File: config.mk
export PLATFORM = asap7
export DESIGN_NAME = master_spi
export DESIGN_NICKNAME = d
export VERILOG_FILES = /design/src/rtl/master_spi.sv
export SDC_FILE = /design/constraint.sdc
export NUM_CORES = 1
export LEC_CHECK = 0
export BUFFER_PORTS_ARGS = -buffer_cell BUFx2_ASAP7_75t_R
export CAP_MARGIN = 15
export CORE_UTILIZATION = 35
export CORNER = TC
export DETAILED_ROUTE_END_ITERATION = 12
export SYNTH_ARGS = -nofsm -noshare
export SYNTH_HDL_FRONTEND = slang
export SYNTH_SLANG_ARGS = --single-unit
File: constraint.sdc
# times in ps, capacitances in fF
create_clock -name clk_m -period 250 [get_ports clk_m]
set_clock_uncertainty 10 [all_clocks]
set_input_delay 0 -clock clk_m [delete_from_list [all_inputs] [get_ports clk_m]]
set_output_delay 0 -clock clk_m [all_outputs]
set_load 2 [all_outputs]
File: src/rtl/master_spi.sv
// master_spi: SPI master, CPOL=1. mosi changes on sclk falling edges and miso
// is sampled on sclk rising edges, MSB first. Each accepted start request runs
// one full-duplex DATA_WIDTH-bit transfer. sclk_m is derived from clk_m, with
// CLK_DIV clk_m cycles per sclk half-period.
//
// Ports:
//   clk_m            system clock, all logic on its rising edge
//   rst              asynchronous active-high reset
//   start            transfer request, only looked at while idle
//   data_in_master   transmit word, captured when start is accepted
//   miso             serial data from the slave
//   sclk_m           SPI clock, idles high
//   ss               slave select, active low
//   mosi             serial data to the slave
//   data_out_master  last completely received word
//   busy             high for the duration of a transfer
//   done             one-cycle pulse when a transfer completes
module master_spi #(
  parameter int DATA_WIDTH = 8,
  parameter int CLK_DIV    = 2
) (
  input  logic                  clk_m,
  input  logic                  rst,
  input  logic                  start,
  input  logic [DATA_WIDTH-1:0] data_in_master,
  input  logic                  miso,
  output logic                  sclk_m,
  output logic                  ss,
  output logic                  mosi,
  output logic [DATA_WIDTH-1:0] data_out_master,
  output logic                  busy,
  output logic                  done
);

  localparam int DIV_W = (CLK_DIV > 1) ? $clog2(CLK_DIV) : 1;
  localparam int BIT_W = $clog2(DATA_WIDTH);
  localparam logic [DIV_W-1:0] DIV_LAST = DIV_W'(CLK_DIV - 1);
  localparam logic [BIT_W-1:0] BIT_LAST = BIT_W'(DATA_WIDTH - 1);

  typedef enum logic [1:0] {
    IDLE  = 2'd0,
    SETUP = 2'd1,
    SHIFT = 2'd2,
    HOLD  = 2'd3
  } state_t;

  state_t state, state_nxt;

  logic [DIV_W-1:0]      div_cnt;
  logic [BIT_W-1:0]      bit_cnt;
  logic [DATA_WIDTH-1:0] tx_sr;
  logic [DATA_WIDTH-1:0] rx_sr;
  logic                  tc;
  logic                  last_bit;

  // Terminal count of the half-period divider: every sclk event happens here.
  assign tc       = (div_cnt == DIV_LAST);
  assign last_bit = (bit_cnt == BIT_LAST);

  always_ff @(posedge clk_m or posedge rst) begin
    if (rst) state <= IDLE;
    else     state <= state_nxt;
  end

  always_comb begin
    state_nxt = state;
    case (state)
      IDLE:    if (start) state_nxt = SETUP;
      SETUP:   if (tc) state_nxt = SHIFT;
      // Leave SHIFT on the rising edge that samples the final bit.
      SHIFT:   if (tc && !sclk_m && last_bit) state_nxt = HOLD;
      HOLD:    if (tc) state_nxt = IDLE;
      default: state_nxt = IDLE;
    endcase
  end

  always_ff @(posedge clk_m or posedge rst) begin
    if (rst) begin
      sclk_m          <= 1'b1;
      ss              <= 1'b1;
      mosi            <= 1'b0;
      busy            <= 1'b0;
      done            <= 1'b0;
      data_out_master <= '0;
      tx_sr           <= '0;
      rx_sr           <= '0;
      div_cnt         <= '0;
      bit_cnt         <= '0;
    end else begin
      done <= 1'b0;
      case (state)
        IDLE: begin
          if (start) begin
            // MSB goes out immediately so it is stable before the first falling edge.
            tx_sr   <= data_in_master;
            mosi    <= data_in_master[DATA_WIDTH-1];
            ss      <= 1'b0;
            busy    <= 1'b1;
            div_cnt <= '0;
            bit_cnt <= '0;
          end
        end
        SETUP: begin
          if (tc) begin
            // Falling edge 0: mosi already carries the MSB, nothing to shift.
            div_cnt <= '0;
            sclk_m  <= 1'b0;
          end else begin
            div_cnt <= div_cnt + 1'b1;
          end
        end
        SHIFT: begin
          if (tc) begin
            div_cnt <= '0;
            sclk_m  <= ~sclk_m;
            if (!sclk_m) begin
              // Rising edge: capture miso into the LSB.
              rx_sr   <= (rx_sr << 1) | {{(DATA_WIDTH-1){1'b0}}, miso};
              bit_cnt <= bit_cnt + 1'b1;
            end else begin
              // Falling edge k>=1: present the next bit.
              tx_sr <= tx_sr << 1;
              mosi  <= tx_sr[DATA_WIDTH-2];
            end
          end else begin
            div_cnt <= div_cnt + 1'b1;
          end
        end
        HOLD: begin
          if (tc) begin
            div_cnt         <= '0;
            ss              <= 1'b1;
            busy            <= 1'b0;
            done            <= 1'b1;
            data_out_master <= rx_sr;
          end else begin
            div_cnt <= div_cnt + 1'b1;
          end
        end
        default: begin
          div_cnt <= '0;
        end
      endcase
    end
  end

endmodule

* After elaboration in Yosys (flattened, before gate mapping)
Index checks and enable logic that the tools add are counted.
** Word-level totals
- Register bits after elaboration :: 34
- Bits in latches :: 0
- Bits in writable memories :: 0
- ROM bits :: 0
- Memories :: 0
** Cells by class
- Add/sub/neg operators :: 2
- Multiply operators :: 0
- Div/mod/pow operators :: 0
- $lt $le $gt $ge :: 0
- Equality and inequality tests :: 11
- Shift-type cells :: 0
- Muxes and demuxes :: 29
- Bitwise gates (word level) :: 2
- Reductions and logical operators :: 15
** Operators by type and width (number)
- two-way mux 7 bit :: 3
- inequality test 2 bit (second input constant) :: 7
- case mux 7 bit (2 select lines) :: 1
- AND reduction 4 bit :: 3
- two-way mux 1 bit :: 11
- case mux 1 bit (2 select lines) :: 5
- two-way mux 3 bit :: 3
- AND reduction 3 bit :: 3
- two-way mux 2 bit :: 4
- bitwise OR 8 x 1 -> 8 bit :: 1
- case mux 2 bit (4 select lines) :: 1
- case mux 3 bit (2 select lines) :: 1
- nonzero test 2 bit :: 3
- equality test 2 bit (second input constant) :: 2
- adder 3 x 1 -> 3 bit (second input constant) :: 1
- equality test 3 bit (second input constant) :: 1
- OR reduction 3 bit :: 1
- equality test 2 x 1 -> 1 bit (second input constant) :: 1
- logical AND 1 bit :: 2
- zero test 2 bit :: 1
- AND reduction 2 bit :: 1
- adder 1 bit (second input constant) :: 1
- zero test 1 bit :: 1
- inverter 1 bit :: 1

* Depth between registers and ports, before layout
Gate-level depths: netlist (run 1).
- Depth in word-level cells :: 5
- Depth in mapped cells :: 6
- Mapped depth without buffers :: 4

* Least setup slack after synthesis (run 1)
Ideal clock, no wire load.
- Path kind :: reg-to-reg
- Start point :: register div_cnt
- End point :: register bit_cnt[0]
- Library setup time :: 18.9 ps
- Arrival :: 193.7 ps
- Path slack :: 27.4 ps
- Cell stages (with the launch flop) :: 7
- Period minus slack after synthesis :: 222.6 ps
- Cells stage by stage :: DFFASRHQNx1 BUFx6f OR2x2 OR3x1 BUFx6f NAND2x1 OA21x2
** On the way
- Cells in the longest elaborated chain, start to end :: 2
** RTL lines
- start: declaration :: line 49 : logic [DIV_W-1:0] div_cnt;
- start signal: assignment :: line 109 : div_cnt <= div_cnt + 1'b1;
- start signal: assignment :: line 126 : div_cnt <= div_cnt + 1'b1;
- start signal: assignment :: line 137 : div_cnt <= div_cnt + 1'b1;
- inequality test 2 bit (no line)
- AND reduction 4 bit (no line)
- end signal: assignment :: line 119 : bit_cnt <= bit_cnt + 1'b1;
- end: declaration :: line 50 : logic [BIT_W-1:0] bit_cnt;
Every way passes these cells.
A chain may end at the register's enable or synchronous reset.

* Final worst setup path (run 1)
- Start point :: register state[1]
- End point :: register data_out_master[0]
** On the way
- Cells in the longest elaborated chain, start to end :: 2
** RTL lines
- start: declaration :: line 47 : state_t state, state_nxt;
- start signal: assignment :: line 62 : else state <= state_nxt;
- equality test 2 bit :: line 91 : case (state)
- AND reduction 2 bit (no line)
- end signal: assignment :: line 135 : data_out_master <= rx_sr;
- end: declaration :: line 30 : output logic [DATA_WIDTH-1:0] data_out_master,
Every way passes these cells.

==> metrics, run 1 <==
status=completed; most common cell after layout, fill and taps aside=BUFx2; IO Count=25; synthesis-to-finish area growth=28.9%; largest net degree at the start of global routing=19; CTS H-tree lvls=2; max-slew violations=0; post-route setup TNS=0 ps; initial DRC count=67; Antenna Nets Post-Route=0; routed len/inst=1.29 um; Mapped Avg Cell Area=0.151 um2; worst skew pair latency=51 ps; register area share after synthesis=52.6%; Placement Setup Slack=3.84 ps; DR pass1 iterations=2; critical path required time=276 ps; Post-CTS Setup Bufs=0; drt total wl=406 um; Worst Setup Start Kind=flop; critical path launch point=state[1]$_DFFE_PP0P_; flops & latches, synth=34; CP arrival=270 ps; Vias=1684; first-pass GRT wire length=699 um; RSZ-0062 raised after global routing=no; clk sinks=34; P_leak=21.3 nW; max cap viols=0; gp weighted congestion=0.537; port buffer count=24; peak supply drop=4.72 mV; Die Area=108 um2; commonest cells after routing, fill and taps aside=BUFx2 (55), DFFASRHQNx1 (34), TIEHIx1 (34); proportion of layout cells with a drive suffix above 1=39.4%; yosys synthesis warning count=1; Residual DRC=0; Final setup viols=0; worst setup path class=reg -> reg; Initial Utilization=36.4%; die height=10.4 um; Worst Setup End Kind=flop; largest fanout on the critical path=18; Total GRT Usage=5.02%; vias per inst=5.36; total power=785 uW; CORE AREA=67.4 um2; Inst Count DP=282; Final WS setup=6.04 ps; Hold Vio Cnt, Final=0; Final Non-Filler Cells=314; slew margin rel.=48.7%; Die Wd=10.4 um; Max Freq=4.10 GHz; Pwr Density=24800 nW/um2; min-delay worst type=in -> async; Yosys cell types=24; Mapped Area=24.5 um2; Slew @ Worst Pin=164 ps; fillcell total=367; Nets=265; clock root buffer=BUFx2; vias in the first global route=1614; Tmin final=244 ps; total grt overflow=0; CTS max path bufs=2; post-synthesis cell count=162; CTS buffer count=5; CTS tree=built; Final period util=97.6%; RR Startpoint=state[1]$_DFFE_PP0P_; Post-DP HPWL=296 um; # diodes=0; Rows=30; clk slew on worst S/H paths=32 ps
-- timing repair --
action,in CTS,in global routing
gates resized for setup,0,1
hold endpoints to repair,27,0
endpoints found under the setup margin,0,7
hold buffers,24,0
-- metal layers --
layer	vias up	GRT usage, %	wire [um]
M3	66	9.05	186
M5	0	2.40	20
M1	676	-	-
M4	19	1.67	23
M6	0	0	0
M2	923	11.7	174
M7	-	0	0
-- where the power goes --
group	switching [mW]	internal (mW)
clock	0.0523	0.0298
sequential	0.0603	0.271
combinational	0.184	0.188
-- per-stage QoR --
step	util (%)	hold slack [ps]	area (um2)
2_1_floorplan	-	0.673	26.0
3_3_place_gp	43.4	17.2	29.3
3_5_place_dp	43.4	17.4	29.3
4_1_cts	46.9	4.55	31.6
5_1_grt	46.9	2.76	31.6
6_report	46.9	6.02	31.6
-- worst max-delay path, stage by stage, from the launching register on --
cell and delay (ps):
DFFASRHQNx1 75, BUFx3 35, OR3x2 47, INVx4 27, OA21x2 30
-- registers in the layout (all words and copies together), names as in the netlist --
signal / count
bit_cnt: 3
busy: 1
data_out_master: 8
div_cnt: 1
done: 1
mosi: 1
rx_sr: 8
sclk_m: 1
ss: 1
state: 2
tx_sr: 7
-- path summary, 6_finish.rpt --
check | endpoint | slack, ps | depth (start not counted)
setup / recovery | data_out_master[0]$_DFFE_PP0P_ | 6 | 4
hold / removal | data_out_master[6]$_DFFE_PP0P_ | 6 | 4
min in group clk_m | rx_sr[0]$_DFFE_PP0P_ | 6 | 5
hold reg to reg | ss$_DFFE_PP1P_ | 45 | 1
setup reg to reg | data_out_master[0]$_DFFE_PP0P_ | 6 | 4
max in group asynchronous | tx_sr[5]$_DFFE_PP0P_ | 135 | 5
-- synth_stat cells (all sizes together) --
cell,number,area (um2)
OR3,14,1.24
AO221,1,0.146
OR2,1,0.0875
DFFASRHQN,34,12.9
NAND2,12,1.05
AOI21,17,1.98
OR4,1,0.102
AO22,1,0.131
OAI21,3,0.350
BUF,8,1.22
OA211,7,0.816
NOR2,2,0.175
INV,28,1.28
AND3,2,0.175
AND2,9,0.787
AND4,2,0.204
AO21,7,0.612
OA21,12,1.22
TIEHI,1,0.0437
-- cell type report --
type | count | area [um2] | area share, %
clock buffer | 7 | 0.510 | 1.61
clock inverter | 1 | 0.0729 | 0.231
inverter | 28 | 1.28 | 4.06
multi-input combinational | 91 | 9.10 | 28.8
sequential | 34 | 12.9 | 40.8
tap | 60 | 1.75 | 5.54
tie | 34 | 1.49 | 4.70
timing repair buffer | 59 | 4.52 | 14.3
-- cells by family after synthesis --
logic type | after synthesis | synth area share (%)
flip-flops | 34 | 52.6
AND/OR/NAND/NOR | 43 | 15.6
AO/OA/AOI/OAI | 48 | 21.5
buffers and inverters | 36 | 10.2
other | 1 | 0.178
Power figures use the tool's default switching activity.
==> run 2, diff against run 1 <==
--- a/config.mk
+++ b/config.mk
@@ -10,6 +10,7 @@
 export CORE_UTILIZATION = 35
 export CORNER = TC
 export DETAILED_ROUTE_END_ITERATION = 12
+export PLACE_DENSITY = 0.52
 export SYNTH_ARGS = -nofsm -noshare
 export SYNTH_HDL_FRONTEND = slang
 export SYNTH_SLANG_ARGS = --single-unit
==> metrics, run 2 (same netlist as run 1, synthesis figures left out) <==
status=completed (unchanged); Final period util=98.6% (was 97.6%); IO Count=25 (unchanged); Max Freq=4.06 GHz (was 4.10 GHz); largest net degree at the start of global routing=28 (was 19); synthesis-to-finish area growth=29.5% (was 28.9%); Comb power frac=46.1% (was 47.4%); Pwr Density=25500 nW/um2 (was 24800 nW/um2); Pint=511 uW (was 489 uW); max-slew violations=0 (unchanged); initial DRC count=59 (was 67); max cap viols=0 (unchanged); vias per inst=5.34 (was 5.36); slew margin rel.=71.1% (was 48.7%); Die Area=108 um2 (unchanged); clock share of power=13.3% (was 10.4%); port buffer count=24 (unchanged); Hold Vio Cnt, Final=0 (unchanged); Post-DP HPWL=301 um (was 296 um); Placement Setup Slack=-2.57 ps (was 3.84 ps); most common cell after layout, fill and taps aside=BUFx2 (unchanged); peak supply drop=4.66 mV (was 4.72 mV); clk slew on worst S/H paths=33 ps (was 32 ps); CORE AREA=67.4 um2 (unchanged); commonest cells after routing, fill and taps aside=BUFx2 (56), DFFASRHQNx1 (34), TIEHIx1 (34) (was BUFx2 (55), DFFASRHQNx1 (34), TIEHIx1 (34)); Antenna Nets Post-Route=0 (unchanged); Worst Setup Start Kind=flop (unchanged); total grt overflow=0 (unchanged); CP arrival=272 ps (was 270 ps); die height=10.4 um (unchanged); worst setup path class=reg -> reg (unchanged); Final Non-Filler Cells=314 (unchanged); worst skew pair latency=52 ps (was 51 ps); CTS H-tree lvls=2 (unchanged); RSZ-0062 raised after global routing=yes (was no); Residual DRC=0 (unchanged); CTS buffer count=5 (unchanged); Final WS setup=3.61 ps (was 6.04 ps); drt total wl=423 um (was 406 um); P_leak=21.5 nW (was 21.3 nW); Die Wd=10.4 um (unchanged); largest registers=data_out_master x8, rx_sr x8, tx_sr x7 (unchanged); CTS tree=built (unchanged); first-pass GRT wire length=719 um (was 699 um); utilization after layout=47.2% (was 46.9%); vias in the first global route=1588 (was 1614); final hold slack=4.28 ps (was 6.02 ps); min-delay worst type=in -> reg (was in -> async); Rows=30 (unchanged); # diodes=0 (unchanged); Nets=265 (unchanged); clock root buffer=BUFx2 (unchanged); total power=811 uW (was 785 uW); CTS max path bufs=2 (unchanged); Worst Setup End Kind=flop (unchanged); Tmin final=246 ps (was 244 ps); Psw=299 uW (was 297 uW); slowest stage delay, CP=77 ps (was 75 ps); DR pass1 iterations=3 (was 2); proportion of layout cells with a drive suffix above 1=39.4% (unchanged); Final setup viols=0 (unchanged); gp weighted congestion=0.501 (was 0.537); crit-path cells=BUFx3 > INVx1 > AND2x2 > AND4x1 > OR3x1 (was BUFx3 > OR3x2 > INVx4 > OA21x2); Vias=1677 (was 1684); Slew @ Worst Pin=92.4 ps (was 164 ps); Total GRT Usage=5.19% (was 5.02%); sequential share of power=40.6% (was 42.2%); largest fanout on the critical path=10 (was 18); Initial Utilization=36.4% (unchanged); critical path required time=275 ps (was 276 ps); Inst Count DP=279 (was 282); crit path max-delay cell type=DFFASRHQNx1 (unchanged); routed len/inst=1.35 um (was 1.29 um); clk sinks=34 (unchanged); switch share=36.9% (was 37.8%)
-- run 2: metrics by stage --
step / setup TNS [ps] / cell area, um2
2_1_floorplan: 0 / 26.0
5_1_grt: -8.46 / 31.8
4_1_cts: 0 / 31.7
3_3_place_gp: -0.340 / 28.9
6_report: 0 / 31.8
3_5_place_dp: -15.2 / 28.9
-- run 2: layer usage --
layer,wire [um],track usage (%),vias to the layer above
M4,31,2.34,19
M6,0,0,0
M1,-,-,676
M3,220,10.6,61
M7,0,0,-
M5,13,1.74,0
M2,158,10.6,921
-- run 2: final timing paths --
| path | from | end | slack (ps) | depth (start not counted) |
|---|---|---|---|---|
| worst max-delay path | state[1]$_DFFE_PP0P_ | bit_cnt[1]$_DFFE_PP0P_ | 4 | 5 |
| worst max register to register | state[1]$_DFFE_PP0P_ | bit_cnt[1]$_DFFE_PP0P_ | 4 | 5 |
| max in group asynchronous | rst | done$_DFF_PP0_ | 173 | 6 |
| worst min register to register | ss$_DFFE_PP1P_ | ss$_DFFE_PP1P_ | 45 | 1 |
| min in group asynchronous | rst | state[1]$_DFFE_PP0P_ | 12 | 6 |
| worst min-delay path | data_in_master[4] | tx_sr[4]$_DFFE_PP0P_ | 4 | 6 |
-- run 2: worst max-delay path, delay by kind of cell (launching register included) --
| family | cells | cell delay [ps] |
|---|---|---|
| buffers and inverters | 2 | 57 |
| flip-flops | 1 | 77 |
| AND/OR/NAND/NOR | 3 | 85 |
-- run 2: power groups by stage --
stage                     registers [mW]  logic, mW  clock network (mW)
after global routing               0.334      0.396               0.114
after CTS                          0.330      0.371               0.111
after global placement             0.336      0.359                   0
after floorplan                    0.327      0.323                   0
after detailed placement           0.336      0.360                   0
final                              0.329      0.374               0.108
-- run 2: final cells by class --
type / instances / area (um2)
Fill cell: 370 / 35.6
Sequential cell: 34 / 12.9
Multi-Input combinational cell: 91 / 9.10
Timing Repair Buffer: 59 / 4.43
Tap cell: 60 / 1.75
Tie cell: 34 / 1.49
Inverter: 28 / 1.30
Clock buffer: 8 / 0.816
-- run 2: repair_timing --
item,4_1_cts,5_1_grt
gates resized for setup,1,1
endpoints found under the setup margin,6,17
setup buffers,0,1
hold buffers,26,0
hold endpoints to repair,20,0
==> run 3, diff against run 2 <==
==> config.mk (replaced) <==
export PLATFORM = asap7
export DESIGN_NAME = master_spi
export DESIGN_NICKNAME = d
export VERILOG_FILES = /design/src/rtl/master_spi.sv
export SDC_FILE = /design/constraint.sdc
export NUM_CORES = 1
export LEC_CHECK = 0
export CAP_MARGIN = 15
export CORE_MARGIN = 1
export CORE_UTILIZATION = 35
export CORNER = TC
export DETAILED_ROUTE_END_ITERATION = 12
export DONT_BUFFER_PORTS = 1
export PLACE_DENSITY = 0.48
export SYNTH_ARGS = -nofsm -noshare
export SYNTH_HDL_FRONTEND = slang
export SYNTH_SLANG_ARGS = --single-unit
==> metrics, run 3 (same netlist as run 1, synthesis figures left out) <==
largest fanout on the critical path=10 (unchanged); Total GRT Usage=5.46% (was 5.19%); Final WS setup=10.7 ps (was 3.61 ps); first-pass GRT wire length=765 um (was 719 um); R2R setup slack=11 ps (was 4 ps); commonest cells after routing, fill and taps aside=BUFx2 (41), DFFASRHQNx1 (34), TIEHIx1 (34) (was BUFx2 (56), DFFASRHQNx1 (34), TIEHIx1 (34)); largest net degree at the start of global routing=19 (was 28); drt total wl=456 um (was 423 um); Sequential Area=12.9 um2 (unchanged); Multi-input gate area=9.10 um2 (unchanged); Nets=251 (was 265); Max Freq=4.18 GHz (was 4.06 GHz); Placement Setup Slack=2.10 ps (was -2.57 ps); RR Startpoint=state[1]$_DFFE_PP0P_ (unchanged); vias in the first global route=1656 (was 1588); Rows=30 (unchanged); status=completed (unchanged); proportion of layout cells with a drive suffix above 1=35.8% (was 39.4%); port buffer count=0 (was 24); clk slew on worst S/H paths=31 ps (was 33 ps); CTS tree=built (unchanged); slew margin rel.=79.4% (was 71.1%); Critical Path Sink=bit_cnt[1]$_DFFE_PP0P_ (unchanged); final hold slack=2.45 ps (was 4.28 ps); CTS buffer count=5 (unchanged); Initial Utilization=36.4% (unchanged); total grt overflow=0 (unchanged); Worst Setup Start Kind=flop (unchanged); die height=10.4 um (unchanged); R2R Path End=bit_cnt[1]$_DFFE_PP0P_ (unchanged); CP arrival=264 ps (was 272 ps); worst skew pair latency=51 ps (was 52 ps); max-slew violations=0 (unchanged); slowest stage delay, CP=74 ps (was 77 ps); Post-DP HPWL=308 um (was 301 um); total power=786 uW (was 811 uW); post-route setup TNS=0 ps (unchanged); initial DRC count=17 (was 59); synthesis-to-finish area growth=25.7% (was 29.5%); Die Area=108 um2 (unchanged); critical path launch point=state[1]$_DFFE_PP0P_ (unchanged); P_leak=20.5 nW (was 21.5 nW); critical path required time=275 ps (about the same); Tmin final=239 ps (was 246 ps); Antenna Nets Post-Route=0 (unchanged); # diodes=0 (unchanged); crit-path cells=BUFx3 > INVx1 > AND2x2 > AND4x1 > OR3x1 (unchanged); Hold Vio Cnt, Final=0 (unchanged); worst setup path class=reg -> reg (unchanged); Pwr Density=25500 nW/um2 (about the same); CTS max path bufs=2 (unchanged); Vias=1699 (was 1677); Worst R2R Path Depth=5 (unchanged); vias per inst=5.66 (was 5.34); max cap viols=0 (unchanged); IO Count=25 (unchanged); CTS H-tree lvls=2 (unchanged); crit path max-delay cell type=DFFASRHQNx1 (unchanged); Slew @ Worst Pin=66.0 ps (was 92.4 ps); Worst Setup End Kind=flop (unchanged); peak supply drop=4.47 mV (was 4.66 mV); clk sinks=34 (unchanged); Die Wd=10.4 um (unchanged); fillcell total=376 (was 370); min-delay worst type=in -> async (was in -> reg); Residual DRC=0 (unchanged); DR pass1 iterations=2 (was 3); CORE AREA=67.4 um2 (unchanged); largest registers=data_out_master x8, rx_sr x8, tx_sr x7 (unchanged); clock root buffer=BUFx2 (unchanged); gp weighted congestion=0.538 (was 0.501); routed len/inst=1.52 um (was 1.35 um); Placed Area=27.3 um2 (was 28.9 um2); Final setup viols=0 (unchanged); fin area=30.8 um2 (was 31.8 um2); most common cell after layout, fill and taps aside=BUFx2 (unchanged); RSZ-0062 raised after global routing=no (was yes); Final period util=95.7% (was 98.6%)
[run 3: cell count changes in the layout (fill, tap and decap cells not counted)]
cell,change
BUFx2,-15
BUFx6f,+1
[run 3: repair_timing]
item | CTS | global route
hold buffers | 35 | 0
hold endpoints to repair | 30 | 0
endpoints found under the setup margin | 0 | 16
gates resized for setup | 0 | 2
setup buffers | 0 | 1
[run 3: area by class of cell]
| class | count | area share [%] |
|---|---|---|
| timing repair buffer | 45 | 11.3 |
| clock buffer | 8 | 2.65 |
| multi-input combinational | 91 | 29.5 |
| inverter | 28 | 4.21 |
| sequential | 34 | 41.8 |
| tie | 34 | 4.82 |
| tap | 60 | 5.68 |
[run 3: where the power goes]
group          internal (mW)  switching [mW]
registers              0.271          0.0560
logic                  0.165           0.187
clock network         0.0542          0.0529
[run 3: per-layer routing]
metal / wire length (um) / GRT usage [%]
M5: 21 / 2.13
M2: 189 / 12.4
M3: 214 / 10.1
M7: 0 / 0
M4: 31 / 2.27
M6: 0 / 0
[run 3: worst max-delay path: cells and delay by family, from the launching register on]
kind | cells | cell delay (ps)
and+or+nand+nor | 3 | 84
DFF | 1 | 74
buffers and inverters | 2 | 54
[run 3: how the worst min path moves through the flow]
stage,start,endpoint,slack [ps],cells past startpoint
floorplan,miso,rx_sr[0]$_DFFE_PP0P_,0.7,1
global placement,miso,rx_sr[0]$_DFFE_PP0P_,1,1
detailed placement,miso,rx_sr[0]$_DFFE_PP0P_,0.9,1
CTS,rst,tx_sr[3]$_DFFE_PP0P_,0.09,5
global route,rst,tx_sr[4]$_DFFE_PP0P_,0.9,5
finish,rst,tx_sr[4]$_DFFE_PP0P_,2,5
[run 3: metrics by stage]
stage	cells	util, %
after floorplan	195	-
after global placement	256	40.6
after detailed placement	256	40.6
after CTS	299	45.6
after global routing	300	45.8
final	300	45.8
